## src/rtl/anthem_sequencer.sv

```systemverilog
// Character sequencer: walks a ROM of MSG_LEN characters, presenting each on char_out for DWELL cycles.
// Optional build macro ANTHEM_LOOP_EN: when defined the message repeats until stop or rst.
module anthem_sequencer #(
  parameter int MSG_LEN = 21,
  parameter int DWELL   = 1000,
  parameter int ADDR_W  = 8
) (
  input  logic              clk,
  input  logic              rst,
  input  logic              start,
  input  logic              stop,
  input  logic              pause,
  output logic [ADDR_W-1:0] rom_addr,
  input  logic [7:0]        rom_data,
  output logic [7:0]        char_out,
  output logic              char_valid,
  output logic              busy,
  output logic              done
);

  localparam int CNT_W = (DWELL > 1) ? $clog2(DWELL) : 1;
  localparam logic [CNT_W-1:0]  CNT_LOAD  = CNT_W'(DWELL - 1);
  localparam logic [ADDR_W-1:0] LAST_ADDR = ADDR_W'(MSG_LEN - 1);

  typedef enum logic [2:0] {
    S_IDLE,
    S_FETCH,
    S_LATCH,
    S_SHOW,
    S_END
  } state_t;

  state_t            state_q, state_d;
  logic [ADDR_W-1:0] addr_q, addr_d;
  logic [7:0]        char_q, char_d;
  logic [CNT_W-1:0]  cnt_q, cnt_d;
  logic              first_q, first_d;

  always_comb begin
    state_d = state_q;
    addr_d  = addr_q;
    char_d  = char_q;
    cnt_d   = cnt_q;
    first_d = 1'b0;

    // stop outranks every transition, including start in IDLE
    if (stop) begin
      state_d = S_IDLE;
      addr_d  = '0;
      char_d  = 8'h00;
    end else begin
      case (state_q)
        S_IDLE: begin
          if (start) begin
            state_d = S_FETCH;
            addr_d  = '0;
          end
        end
        S_FETCH: state_d = S_LATCH;
        S_LATCH: begin
          char_d  = rom_data;
          cnt_d   = CNT_LOAD;
          first_d = 1'b1;
          state_d = S_SHOW;
        end
        S_SHOW: begin
          if (!pause) begin
            if (cnt_q == '0) begin
              if (addr_q == LAST_ADDR) begin
                state_d = S_END;
              end else begin
                addr_d  = addr_q + ADDR_W'(1);
                state_d = S_FETCH;
              end
            end else begin
              cnt_d = cnt_q - CNT_W'(1);
            end
          end
        end
        S_END: begin
`ifdef ANTHEM_LOOP_EN
          state_d = S_FETCH;
          addr_d  = '0;
`else
          state_d = S_IDLE;
`endif
        end
        default: state_d = S_IDLE;
      endcase
    end
  end

  always_ff @(posedge clk) begin
    if (rst) begin
      state_q <= S_IDLE;
      addr_q  <= '0;
      char_q  <= 8'h00;
      cnt_q   <= '0;
      first_q <= 1'b0;
    end else begin
      state_q <= state_d;
      addr_q  <= addr_d;
      char_q  <= char_d;
      cnt_q   <= cnt_d;
      first_q <= first_d;
    end
  end

  // first_q is set only on the LATCH->SHOW edge, so pause cannot stretch char_valid
  assign rom_addr   = addr_q;
  assign char_out   = char_q;
  assign char_valid = first_q;
  assign busy       = (state_q != S_IDLE);
  assign done       = (state_q == S_END);

endmodule

```

## config.mk

```make
export PLATFORM = ihp-sg13g2
export DESIGN_NAME = anthem_sequencer
export DESIGN_NICKNAME = d
export VERILOG_FILES = /design/src/rtl/anthem_sequencer.sv
export SDC_FILE = /design/constraint.sdc
export NUM_CORES = 1
export LEC_CHECK = 0
export ABC_AREA = 1
export BUFFER_PORTS_ARGS = -buffer_cell sg13g2_buf_2
export CAP_MARGIN = 10
export CORE_MARGIN = 20
export CORE_UTILIZATION = 61
export DETAILED_ROUTE_END_ITERATION = 12
export HOLD_SLACK_MARGIN = 0.05
export PLACE_DENSITY = 0.87
export RECOVER_POWER = 25
export SKIP_CTS_REPAIR_TIMING = 1
export SLEW_MARGIN = 25
export SYNTH_ARGS = -nofsm -noshare
export SYNTH_HDL_FRONTEND = slang
export SYNTH_SLANG_ARGS = --single-unit
```

## constraint.sdc

```tcl
create_clock -name clk -period 1.8 [get_ports clk]
set_input_delay 0.36 -clock clk [delete_from_list [all_inputs] [get_ports clk]]
set_output_delay 0.36 -clock clk [all_outputs]
set_load 0.01 [all_outputs]
```

# ---- Word-level counts from Yosys, hierarchy flattened
# Index checks and enable logic that the tools add are counted.
dict set report word_totals {
  ram_bits 0
  latchBits 0
  reg_bits 30
  word_cells 41
  out_inout_bits 19
  romBits 0
  memories 0
  input_bits 13
}
dict set report op_classes {
  reduce_logical 9
  muxes 14
  add_sub_neg 2
  n_bitwise 1
  n_div 0
  order_cmp 0
  n_mul 0
  eq_ne 10
  shift 0
}
# operator count
set ops {}
lappend ops {{$mux W8} 4}
lappend ops {{$mux W10} 2}
lappend ops {{$pmux W10 S2} 1}
lappend ops {{$pmux W8 S2} 1}
lappend ops {{$mux W3} 4}
lappend ops {{$pmux W3 S4} 1}
lappend ops {{$logic_not A10 Y1} 1}
lappend ops {{$ne A2 B2 Y1 const B} 5}
lappend ops {{$sub A10 B1 Y10 const B} 1}
lappend ops {{$add A8 B1 Y8 const B} 1}
lappend ops {{$eq A8 B5 Y1 const B} 1}
lappend ops {{$eq A3 B2 Y1 const B} 2}
lappend ops {{$reduce_and A5 Y1} 1}
lappend ops {{$reduce_and A4 Y1} 1}
lappend ops {{$reduce_bool A2 Y1} 2}
lappend ops {{$eq A3 B1 Y1 const B} 1}
lappend ops {{$eq A3 B3 Y1 const B} 1}
lappend ops {{$logic_not A3 Y1} 1}
lappend ops {{$reduce_and A3 Y1} 1}
lappend ops {{$reduce_bool A3 Y1} 1}
lappend ops {{$reduce_or A2 Y1} 1}
lappend ops {{$mux W1} 1}
lappend ops {{$not A1 Y1} 1}

# ---- Depth between registers and ports, before layout
# Gate-level depths: netlist of run 1.
dict set report logic_depth {
  ltp_word 5
  depth_mapped 10
  mapped_depth_nobuf 10
}

# ---- Worst setup path before layout of run 1
# Ideal clock, no wire load.
dict set report synth_path {
  kind {register to register}
  startpoint {reg cnt_q[0]}
  endpoint {reg addr_q[5] (netlist: rom_addr[5])}
  setup_slack_ns 0.620
  path_stages_with_launch 10
  required_ns 1.681
  n_path_buf 0
  arrival_time_ns 1.061
  cell_sequence {dfrbpq_1 > nor2_2 > nand4_1 > nor3_2 > nand4_1 > nand2_2 > nand3_1 > inv_2 > nor2_1 > nor2_2}
}
dict set report synth_via {
  elab_chain_cells 3
}
# item line_no
set synth_lines {}
lappend synth_lines {{from (decl)} 36} ;# logic [CNT_W-1:0] cnt_q, cnt_d;
lappend synth_lines {{from (signal assigned)} 104} ;# cnt_q <= cnt_d;
lappend synth_lines {{$logic_not A10 Y1} 68} ;# if (cnt_q == '0) begin
lappend synth_lines {{$ne A2 B2 Y1 (no source line)} -}
lappend synth_lines {{$reduce_and A5 Y1 (no source line)} -}
lappend synth_lines {{to (signal assigned)} 102} ;# addr_q <= addr_d;
lappend synth_lines {{to (decl)} 34} ;# logic [ADDR_W-1:0] addr_q, addr_d;
# No other way between the ends.
# A chain may end at the register's enable or synchronous reset.

# ---- Worst setup path after layout of run 1
dict set report layout_path {
  startpoint {reg cnt_q[0]}
  endpoint {reg cnt_q[3]}
}
dict set report layout_via {
  elab_chain_cells 4
}
# item line_no
set layout_lines {}
lappend layout_lines {{$sub A10 B1 Y10} 76} ;# cnt_d = cnt_q - CNT_W'(1);
lappend layout_lines {{$mux W10} 68}
lappend layout_lines {{$mux W10} 67} ;# if (!pause) begin
lappend layout_lines {{$pmux W10 S2} 52} ;# case (state_q)
# Parallel ways exist; a longest one is shown, timed or not. The select of a mux whose other input is x is not followed.

==> results of run 1 <==
power by group:
group	internal [mW]	switching, mW
combinational	0.0448	0.0788
clock	0.185	0.150
sequential	0.924	0.00914
total	1.15	0.238
layer usage:
metal   vias up  GRT usage  wire, um
Metal2      694      0.179      3050
Metal1      901          -         -
Metal3       47     0.0898      2160
Metal4        2          0       216
Metal5        -          0         7
cells in the mapped netlist (all sizes together), types with 3 or more instances:
cell and instances:
dfrbpq 30, nor3 9, buf 6, o21ai 12
nand2 43, nor2b 8, and2 3, a21oi 23
nor2 30, nand3 17, nand2b 4, nand4 12
inv 32
final timing paths:
kind | startpoint | end | slack, ns | cells past startpoint
max | cnt_q[0] | cnt_q[3] | 0.32 | 10
min | char_out[6] | char_out[6] | 0.28 | 2
max reg2reg | cnt_q[0] | cnt_q[3] | 0.32 | 10
min reg2reg | char_out[6] | char_out[6] | 0.28 | 2
state kept, by name, indices dropped and copies added, names as in the netlist:
signal,flops
rom_addr,8
char_valid,1
state_q,3
char_out,8
cnt_q,10
worst max-delay path: stages (launching register included):
cell      delay, ns
dfrbpq_1       0.20
nor2_2         0.10
nand4_1        0.19
nor3_2         0.18
nand4_1        0.15
nand2_2        0.11
nand2_2        0.11
buf_1          0.15
nand3_1        0.06
nand2_1        0.05
nor2b_1        0.06
area by class of cell:
| cell class | count | area [um^2] | share of cell area |
|---|---|---|---|
| Clock buffer | 9 | 131 | 0.0345 |
| Clock inverter | 2 | 10.9 | 0.00287 |
| Inverter | 32 | 178 | 0.0469 |
| Multi-Input combinational cell | 163 | 1440 | 0.379 |
| Sequential cell | 30 | 1470 | 0.388 |
| Tie cell | 30 | 218 | 0.0574 |
| Timing Repair Buffer | 43 | 347 | 0.0914 |
through the flow:
step	setup slack [ns]	std cells	util
floorplan	0.620	261	-
finish	0.321	309	0.779
global placement	0.425	298	0.754
global route	0.132	309	0.779
CTS	0.333	309	0.783
detailed placement	0.352	298	0.754
logic make-up (layout without fill, tap and decap cells):
logic type,Yosys count,after routing,share of synthesized area
other,1,30,0.00230
AND/OR/NAND/NOR,127,127,0.346
flip-flops,30,30,0.465
XOR/XNOR,1,1,0.00460
AO/OA/AOI/OAI,35,35,0.104
buffers and inverters,38,86,0.0775
==> impl_metrics.yaml, run 1 <==
logic_synthesis:
  yosysWarningCount: 1
  yosysTopAreaCell: "dfrbpq_1"
  synthesis.area_mm2: 0.00316
  synth.top_cells.by_area: "dfrbpq_1 47%, nand2_1 9.0%, a21oi_1 6.0%, inv_1 5.2%, nor2_1 5.1%"
  postSynth.topFlopCell: "dfrbpq_1"
  synthDistinctLibCells: 23
  portion_of_the_post_synthesis_area_used_by_sequential_elements: 0.465
  netlist.area_leader.share: 0.465
  synth-seq-cells: 30
  synthesized_area_per_cell_um2: 13.6
  synthCells: 232
drt:
  routed_wirelength_mm: 5.44
  wl_per_cell_um: 17.6
  drc: 0
  dr.pass1.iters: 4
  detail_route.vias_per_cell: 5.32
  drt_iter0_drc: 126
  vias: 1644
  antenna_left: 0
pwr:
  power_mw: 1.39
  static-leakage-power_nw: 81.7
  ir_drop_v: 0.00232
  power_density_mw_per_mm2: 368
worst_setup_path:
  crit_path_start_kind: "flop"
  critical_path_type: "reg2reg"
  critical_path.max_fanout: 7
  cp_data_arrival_time_ns: 1.57
  endpoint_kind: "flop"
  data_required_time_at_the_worst_endpoint_ns: 1.89
placed_design:
  numPortBuffers: 31
  hpwl_dp_mm: 4.28
  placer_congestion_estimate: 0.471
  dpl-instance-area_mm2: 0.00367
global_routing:
  global_route.overflow_total: 0
  grt_start_max_net_pins: 9
  grt_antenna_before_repair: 0
  grt_use_total: 0.0641
  grt_first_pass_wirelength_mm: 8.84
  via_count_of_the_first_global_routing_pass: 1533
timing:
  slew_violations: 0
  rsz0062_at_grt: "false"
  report.final.setup_viol: 0
  finClkSkew_ns: 0.00397
  drv_fanout: 0
  layout_worst_path_cycle_share: 0.822
  finalHoldViolCount: 0
  maxSlewHeadroom: 0.867
  min_period_ns: 1.48
  holdWs_ns: 0.285
  fmax_ghz: 0.676
  aggregate_negative_setup_slack_ns: 0
  max_slew.worst_pin.slew_ns: 0.335
floorplanning:
  design.die.area_mm2: 0.0125
  width_of_the_die_um: 112
  floorplan.core_area_mm2: 0.00487
  row_count: 18
  ios: 32
  num_tap_cells: 0
  floorplan.initialDensity: 0.649
  chip_height_um: 112
final_layout:
  mostFrequentLayoutCell: "nand2_1"
  antenna-diode-count: 0
  mostFrequentLayoutCells: "39 x nand2_1, 32 x inv_1, 30 x dfrbpq_1, 30 x tiehi, 24 x buf_1"
  num-fill-cells: 236
  final_net_count: 322
  design_area_mm2: 0.00379
  areaGrowthSynthToFinish_pct: 20.0
  ratio_of_cells_with_drive_above_1_in_the_final_layout: 0.146
clocking:
  cts.sinks: 30
  clkLatencyLatePin_ns: 0.21
  cts_buffers: 9
  path_clk_slew_ns: 0.04
  clockBufferDepth: 2
  clock_tree_from_tritoncts: "done"
  h-tree-depth: 3
  cts.root.buffer_cell: "buf_4"
status:
  outcome: "complete, no violations"
worst_hold_path:
  hold_class: "reg2reg"
flow_run:
  timing.max_cap.violations: 0
Note: power is estimated with default switching activity, not from simulation.
==> inputs of run 2 (changes only) <==
- CORE_UTILIZATION: 61 -> 56
- PLACE_DENSITY: 0.87 -> 0.81
- clock period: 1.8 -> 1.48 ns (I/O delays scaled with it)
==> run 2 against run 1 <==
  * Wire length up 0.50%
  * Non-clock buffer count up 3
  * Die area up 5.7%
  * Via count up 0.36%
  * Critical path type unchanged
  * Critical endpoint is now cnt_q[2]
  * Largest cell class unchanged
  * Largest power group unchanged
  * Highest routed layer unchanged
==> impl_metrics.yaml, run 2 (same netlist as run 1, synthesis figures left out) <==
floorplanning:
  row_count: 19
  ios: 32
  chip_height_um: 115
  design.die.area_mm2: 0.0132
  floorplan.core_area_mm2: 0.00538
  num_tap_cells: 0
  floorplan.initialDensity: 0.587
  width_of_the_die_um: 115
global_routing:
  via_count_of_the_first_global_routing_pass: 1607
  global_route.overflow_total: 0
  grt_first_pass_wirelength_mm: 8.70
  grt_start_max_net_pins: 9
  grt_antenna_before_repair: 0
  grt_use_total: 0.0605
worst_setup_path:
  critPathSlowestCell: "dfrbpq_1"
  crit_path_start_kind: "flop"
  critical_path.max_fanout: 8
  rrSetupSlack_ns: 0.12
  critical_path_type: "reg2reg"
  cp_data_arrival_time_ns: 1.46
  endpoint_kind: "flop"
  data_required_time_at_the_worst_endpoint_ns: 1.58
  timing.rr.end: "cnt_q[2]"
  worstPathCellList: "nor2_2 > nand4_1 > buf_2 > nor3_2 > nand4_1 > nand2_2 > nand2_2 > buf_1 > nand3_1 > nand2_1 > nor2b_1"
  critical-path-top-delay-family: "simple AND/OR/NAND/NOR gates"
  worst-path-buf-inv: 2
  r2r_cells: 11
  critical-path-max-stage-delay_ns: 0.20
  r2r-start: "cnt_q[0]"
timing:
  fmax_ghz: 0.734
  report.final.setup_viol: 0
  rsz0062_at_grt: "false"
  holdWs_ns: 0.283
  slew_violations: 0
  min_period_ns: 1.36
  maxSlewHeadroom: 0.883
  max_slew.worst_pin.slew_ns: 0.294
  layout_worst_path_cycle_share: 0.921
  finClkSkew_ns: 0.00371
  drv_fanout: 0
  finalHoldViolCount: 0
  aggregate_negative_setup_slack_ns: 0
clocking:
  cts.root.buffer_cell: "buf_4"
  path_clk_slew_ns: 0.04
  clock_tree_from_tritoncts: "done"
  cts_buffers: 9
  clockBufferDepth: 2
  cts.sinks: 30
  h-tree-depth: 3
  clkLatencyLatePin_ns: 0.22
final_layout:
  regMostFlops: "cnt_q"
  ratio_of_cells_with_drive_above_1_in_the_final_layout: 0.147
  final_net_count: 325
  mostFrequentLayoutCell: "nand2_1"
  largest_register_ffs: 10
  areaGrowthSynthToFinish_pct: 20.7
  antenna-diode-count: 0
  mostFrequentLayoutCells: "39 x nand2_1, 32 x inv_1, 30 x dfrbpq_1, 30 x tiehi, 26 x buf_1"
  layoutNonFillerInstCount: 312
  postLayoutCoreUtil: 0.709
pwr:
  power_density_mw_per_mm2: 446
  power_mw: 1.70
  static-leakage-power_nw: 109
  sequentialPowerShare: 0.667
  switching_share: 0.173
  ir_drop_v: 0.00733
  net_switching_power_mw: 0.295
  combinationalPowerShare: 0.091
  power.clock.fraction: 0.242
  p_int_mw: 1.41
drt:
  drt_iter0_drc: 84
  dr.pass1.iters: 4
  detail_route.vias_per_cell: 5.29
  vias: 1650
  routed_wirelength_mm: 5.47
  antenna_left: 0
  wl_per_cell_um: 17.5
  drc: 0
worst_hold_path:
  hold_path_end: "char_out[4]"
  min_from: "char_out[4]"
  hold_class: "reg2reg"
  min_path_cells: 2
flow_run:
  timing.max_cap.violations: 0
placed_design:
  numPortBuffers: 31
  place_inst: 300
  placer_congestion_estimate: 0.453
  hpwl_dp_mm: 4.26
status:
  outcome: "complete, no violations"
[run 2: worst max path at each step]
| stage | start | to | slack, ns | cells past startpoint |
|---|---|---|---|---|
| floorplan | cnt_q[0] | rom_addr[5] | 0.30 | 9 |
| global placement | cnt_q[0] | cnt_q[1] | 0.18 | 10 |
| detailed placement | cnt_q[0] | cnt_q[2] | 0.13 | 10 |
| CTS | cnt_q[0] | cnt_q[0] | 0.1 | 10 |
| global route | cnt_q[1] | cnt_q[0] | 0.008 | 11 |
| finish | cnt_q[0] | cnt_q[2] | 0.12 | 11 |
[run 2: metrics by stage]
stage	cell area (um^2)	setup WS (ns)
finish	3810	0.117
CTS	3830	0.0960
floorplan	3370	0.300
detailed placement	3690	0.129
global placement	3690	0.177
global route	3810	0.00834
[run 2: metal layers]
metal	share of wire	track usage	wire (um)	vias to the layer above
Metal1	-	-	-	911
Metal2	0.57	0.161	3110	704
Metal3	0.39	0.0899	2140	33
Metal5	0.0027	0	15	-
Metal4	0.036	0	197	2
[run 2: layout make-up]
cell class              instances  area, um^2
multi-input cells             163        1440
fillers                       294        1560
flip-flops and latches         30        1470
tie cells                      30         218
clock buffers                   9         131
clock inverters                 2        10.9
repair buffers                 46         370
inverters                      32         178
[run 2: power groups by stage]
stage / Clock [mW] / Combinational (mW) / Sequential (mW)
finish: 0.413 / 0.155 / 1.14
global route: 0.463 / 0.174 / 1.14
CTS: 0.427 / 0.153 / 1.13
detailed placement: 0 / 0.152 / 1.15
global placement: 0 / 0.150 / 1.15
floorplan: 0 / 0.103 / 1.15
[run 2: worst reg2reg max path: stages (launching register included)]
cell and delay (ns):
dfrbpq_1 0.20, nor2_2 0.10, nand4_1 0.10, buf_2 0.12
nor3_2 0.08, nand4_1 0.12, nand2_2 0.10, nand2_2 0.13
buf_1 0.14, nand3_1 0.05, nand2_1 0.06, nor2b_1 0.05
==> inputs of run 3 (changes only) <==
- CORE_UTILIZATION: 56 -> 61
- PLACE_DENSITY: 0.81 -> 0.87
- clock period: 1.48 -> 1.6 ns (I/O delays scaled with it)
==> run 3 against run 2 <==
  * Count of clock-buffer cells in the layout stayed put
  * Wire length is 3.2% higher
  * Critical endpoint is now cnt_q[7]
  * Design area is 0.29% lower
  * Utilization is 7.2 points higher
  * Register-to-register slack better by 0.05 ns
  * Critical path depth is 1 lower
==> impl_metrics.yaml, run 3 (same netlist as run 1, synthesis figures left out) <==
timing:
  slew_violations: 0
  finalHoldViolCount: 0
  rsz0062_at_grt: "false"
  report.final.setup_viol: 0
  finClkSkew_ns: 0.00496
  maxSlewHeadroom: 0.902
  drv_fanout: 0
  max_slew.worst_pin.slew_ns: 0.246
  min_period_ns: 1.43
  layout_worst_path_cycle_share: 0.893
  aggregate_negative_setup_slack_ns: 0
  holdWs_ns: 0.287
  fmax_ghz: 0.700
clocking:
  clock_tree_from_tritoncts: "done"
  cts_buffers: 9
  h-tree-depth: 3
  clkLatencyLatePin_ns: 0.22
  cts.sinks: 30
  cts.root.buffer_cell: "buf_4"
  clockBufferDepth: 2
  path_clk_slew_ns: 0.04
global_routing:
  via_count_of_the_first_global_routing_pass: 1560
  grt_antenna_before_repair: 0
  grt_start_max_net_pins: 9
  grt_use_total: 0.0667
  global_route.overflow_total: 0
  grt_first_pass_wirelength_mm: 9.24
pwr:
  power_mw: 1.59
  switching_share: 0.180
  sequentialPowerShare: 0.662
  static-leakage-power_nw: 85.1
  combinationalPowerShare: 0.089
  p_int_mw: 1.30
  power_density_mw_per_mm2: 417
  net_switching_power_mw: 0.286
  power.clock.fraction: 0.249
  ir_drop_v: 0.00357
drt:
  metal2_length_mm: 3.29
  drc: 0
  dr.pass1.iters: 4
  route.metal3.wl_mm: 2.17
  wl_per_cell_um: 18.2
  routed_wirelength_mm: 5.65
  drt_iter0_drc: 113
  detail_route.vias_per_cell: 5.34
  vias: 1660
  wl_metal4_um: 195
  antenna_left: 0
floorplanning:
  width_of_the_die_um: 112
  ios: 32
  chip_height_um: 112
  design.die.area_mm2: 0.0125
  row_count: 18
  num_tap_cells: 0
  floorplan.core_area_mm2: 0.00487
  floorplan.initialDensity: 0.649
worst_setup_path:
  cp_data_arrival_time_ns: 1.53
  worstPathCellList: "nor2_2 > nand4_1 > nor3_2 > nand4_1 > nand2_2 > nand2_2 > buf_1 > nand3_1 > nand2_1 > nor2b_1"
  critical_path_type: "reg2reg"
  endpoint_kind: "flop"
  critPathSlowestCell: "dfrbpq_1"
  critical_path.max_fanout: 8
  crit_path_start_kind: "flop"
  critical-path-max-stage-delay_ns: 0.20
  data_required_time_at_the_worst_endpoint_ns: 1.70
final_layout:
  ratio_of_cells_with_drive_above_1_in_the_final_layout: 0.145
  num-fill-cells: 212
  areaGrowthSynthToFinish_pct: 20.4
  regMostFlops: "cnt_q"
  mostFrequentLayoutCells: "40 x nand2_1, 32 x inv_1, 30 x dfrbpq_1, 30 x tiehi, 25 x buf_1"
  antenna-diode-count: 0
  postLayoutCoreUtil: 0.782
  regArea_mm2: 0.00147
  final_net_count: 324
  mostFrequentLayoutCell: "nand2_1"
  largest_register_ffs: 10
  multi_input_gate_area_in_the_final_layout_mm2: 0.00143
flow_run:
  timing.max_cap.violations: 0
placed_design:
  placer_congestion_estimate: 0.476
  numPortBuffers: 31
  hpwl_dp_mm: 4.29
worst_hold_path:
  hold_class: "reg2reg"
status:
  outcome: "complete, no violations"
run 3: area by class of cell:
class | instances | share of cell area
Tie cell | 30 | 0.0573
Clock inverter | 2 | 0.00286
Sequential cell | 30 | 0.386
Multi-Input combinational cell | 163 | 0.377
Clock buffer | 9 | 0.0344
Timing Repair Buffer | 45 | 0.0954
Inverter | 32 | 0.0468
run 3: power by group through the flow:
| stage | Clock [mW] | Combinational [mW] | Sequential [mW] |
|---|---|---|---|
| after detailed placement | 0 | 0.138 | 1.06 |
| after global placement | 0 | 0.136 | 1.06 |
| after floorplan | 0 | 0.0950 | 1.06 |
| after CTS | 0.403 | 0.139 | 1.05 |
| after global routing | 0.436 | 0.158 | 1.05 |
| final | 0.395 | 0.141 | 1.05 |
run 3: metal layers:
| metal | share of wire | track usage | up-vias |
|---|---|---|---|
| Metal5 | 0 | 0 | - |
| Metal4 | 0.035 | 0 | 0 |
| Metal3 | 0.38 | 0.0884 | 50 |
| Metal2 | 0.58 | 0.193 | 706 |
| Metal1 | - | - | 904 |
run 3: worst max-delay path: cells and delay by family (launching register included):
family / cells / cell delay, ns
simple gates: 9 / 0.95
buf+inv: 1 / 0.16
flops: 1 / 0.20
run 3: through the flow:
step | setup WS [ns] | instances | area, um^2
final | 0.172 | 311 | 3800
after global routing | 0.00706 | 311 | 3800
after CTS | 0.162 | 310 | 3820
after detailed placement | 0.182 | 299 | 3680
after global placement | 0.247 | 299 | 3680
after floorplan | 0.420 | 261 | 3370
run 3: worst paths after layout:
check | endpoint | slack (ns) | cells past startpoint | start
min reg2reg | char_out[0] | 0.29 | 2 | char_out[0]
max reg2reg | cnt_q[7] | 0.17 | 10 | cnt_q[1]
min | char_out[0] | 0.29 | 2 | char_out[0]
max | cnt_q[7] | 0.17 | 10 | cnt_q[1]
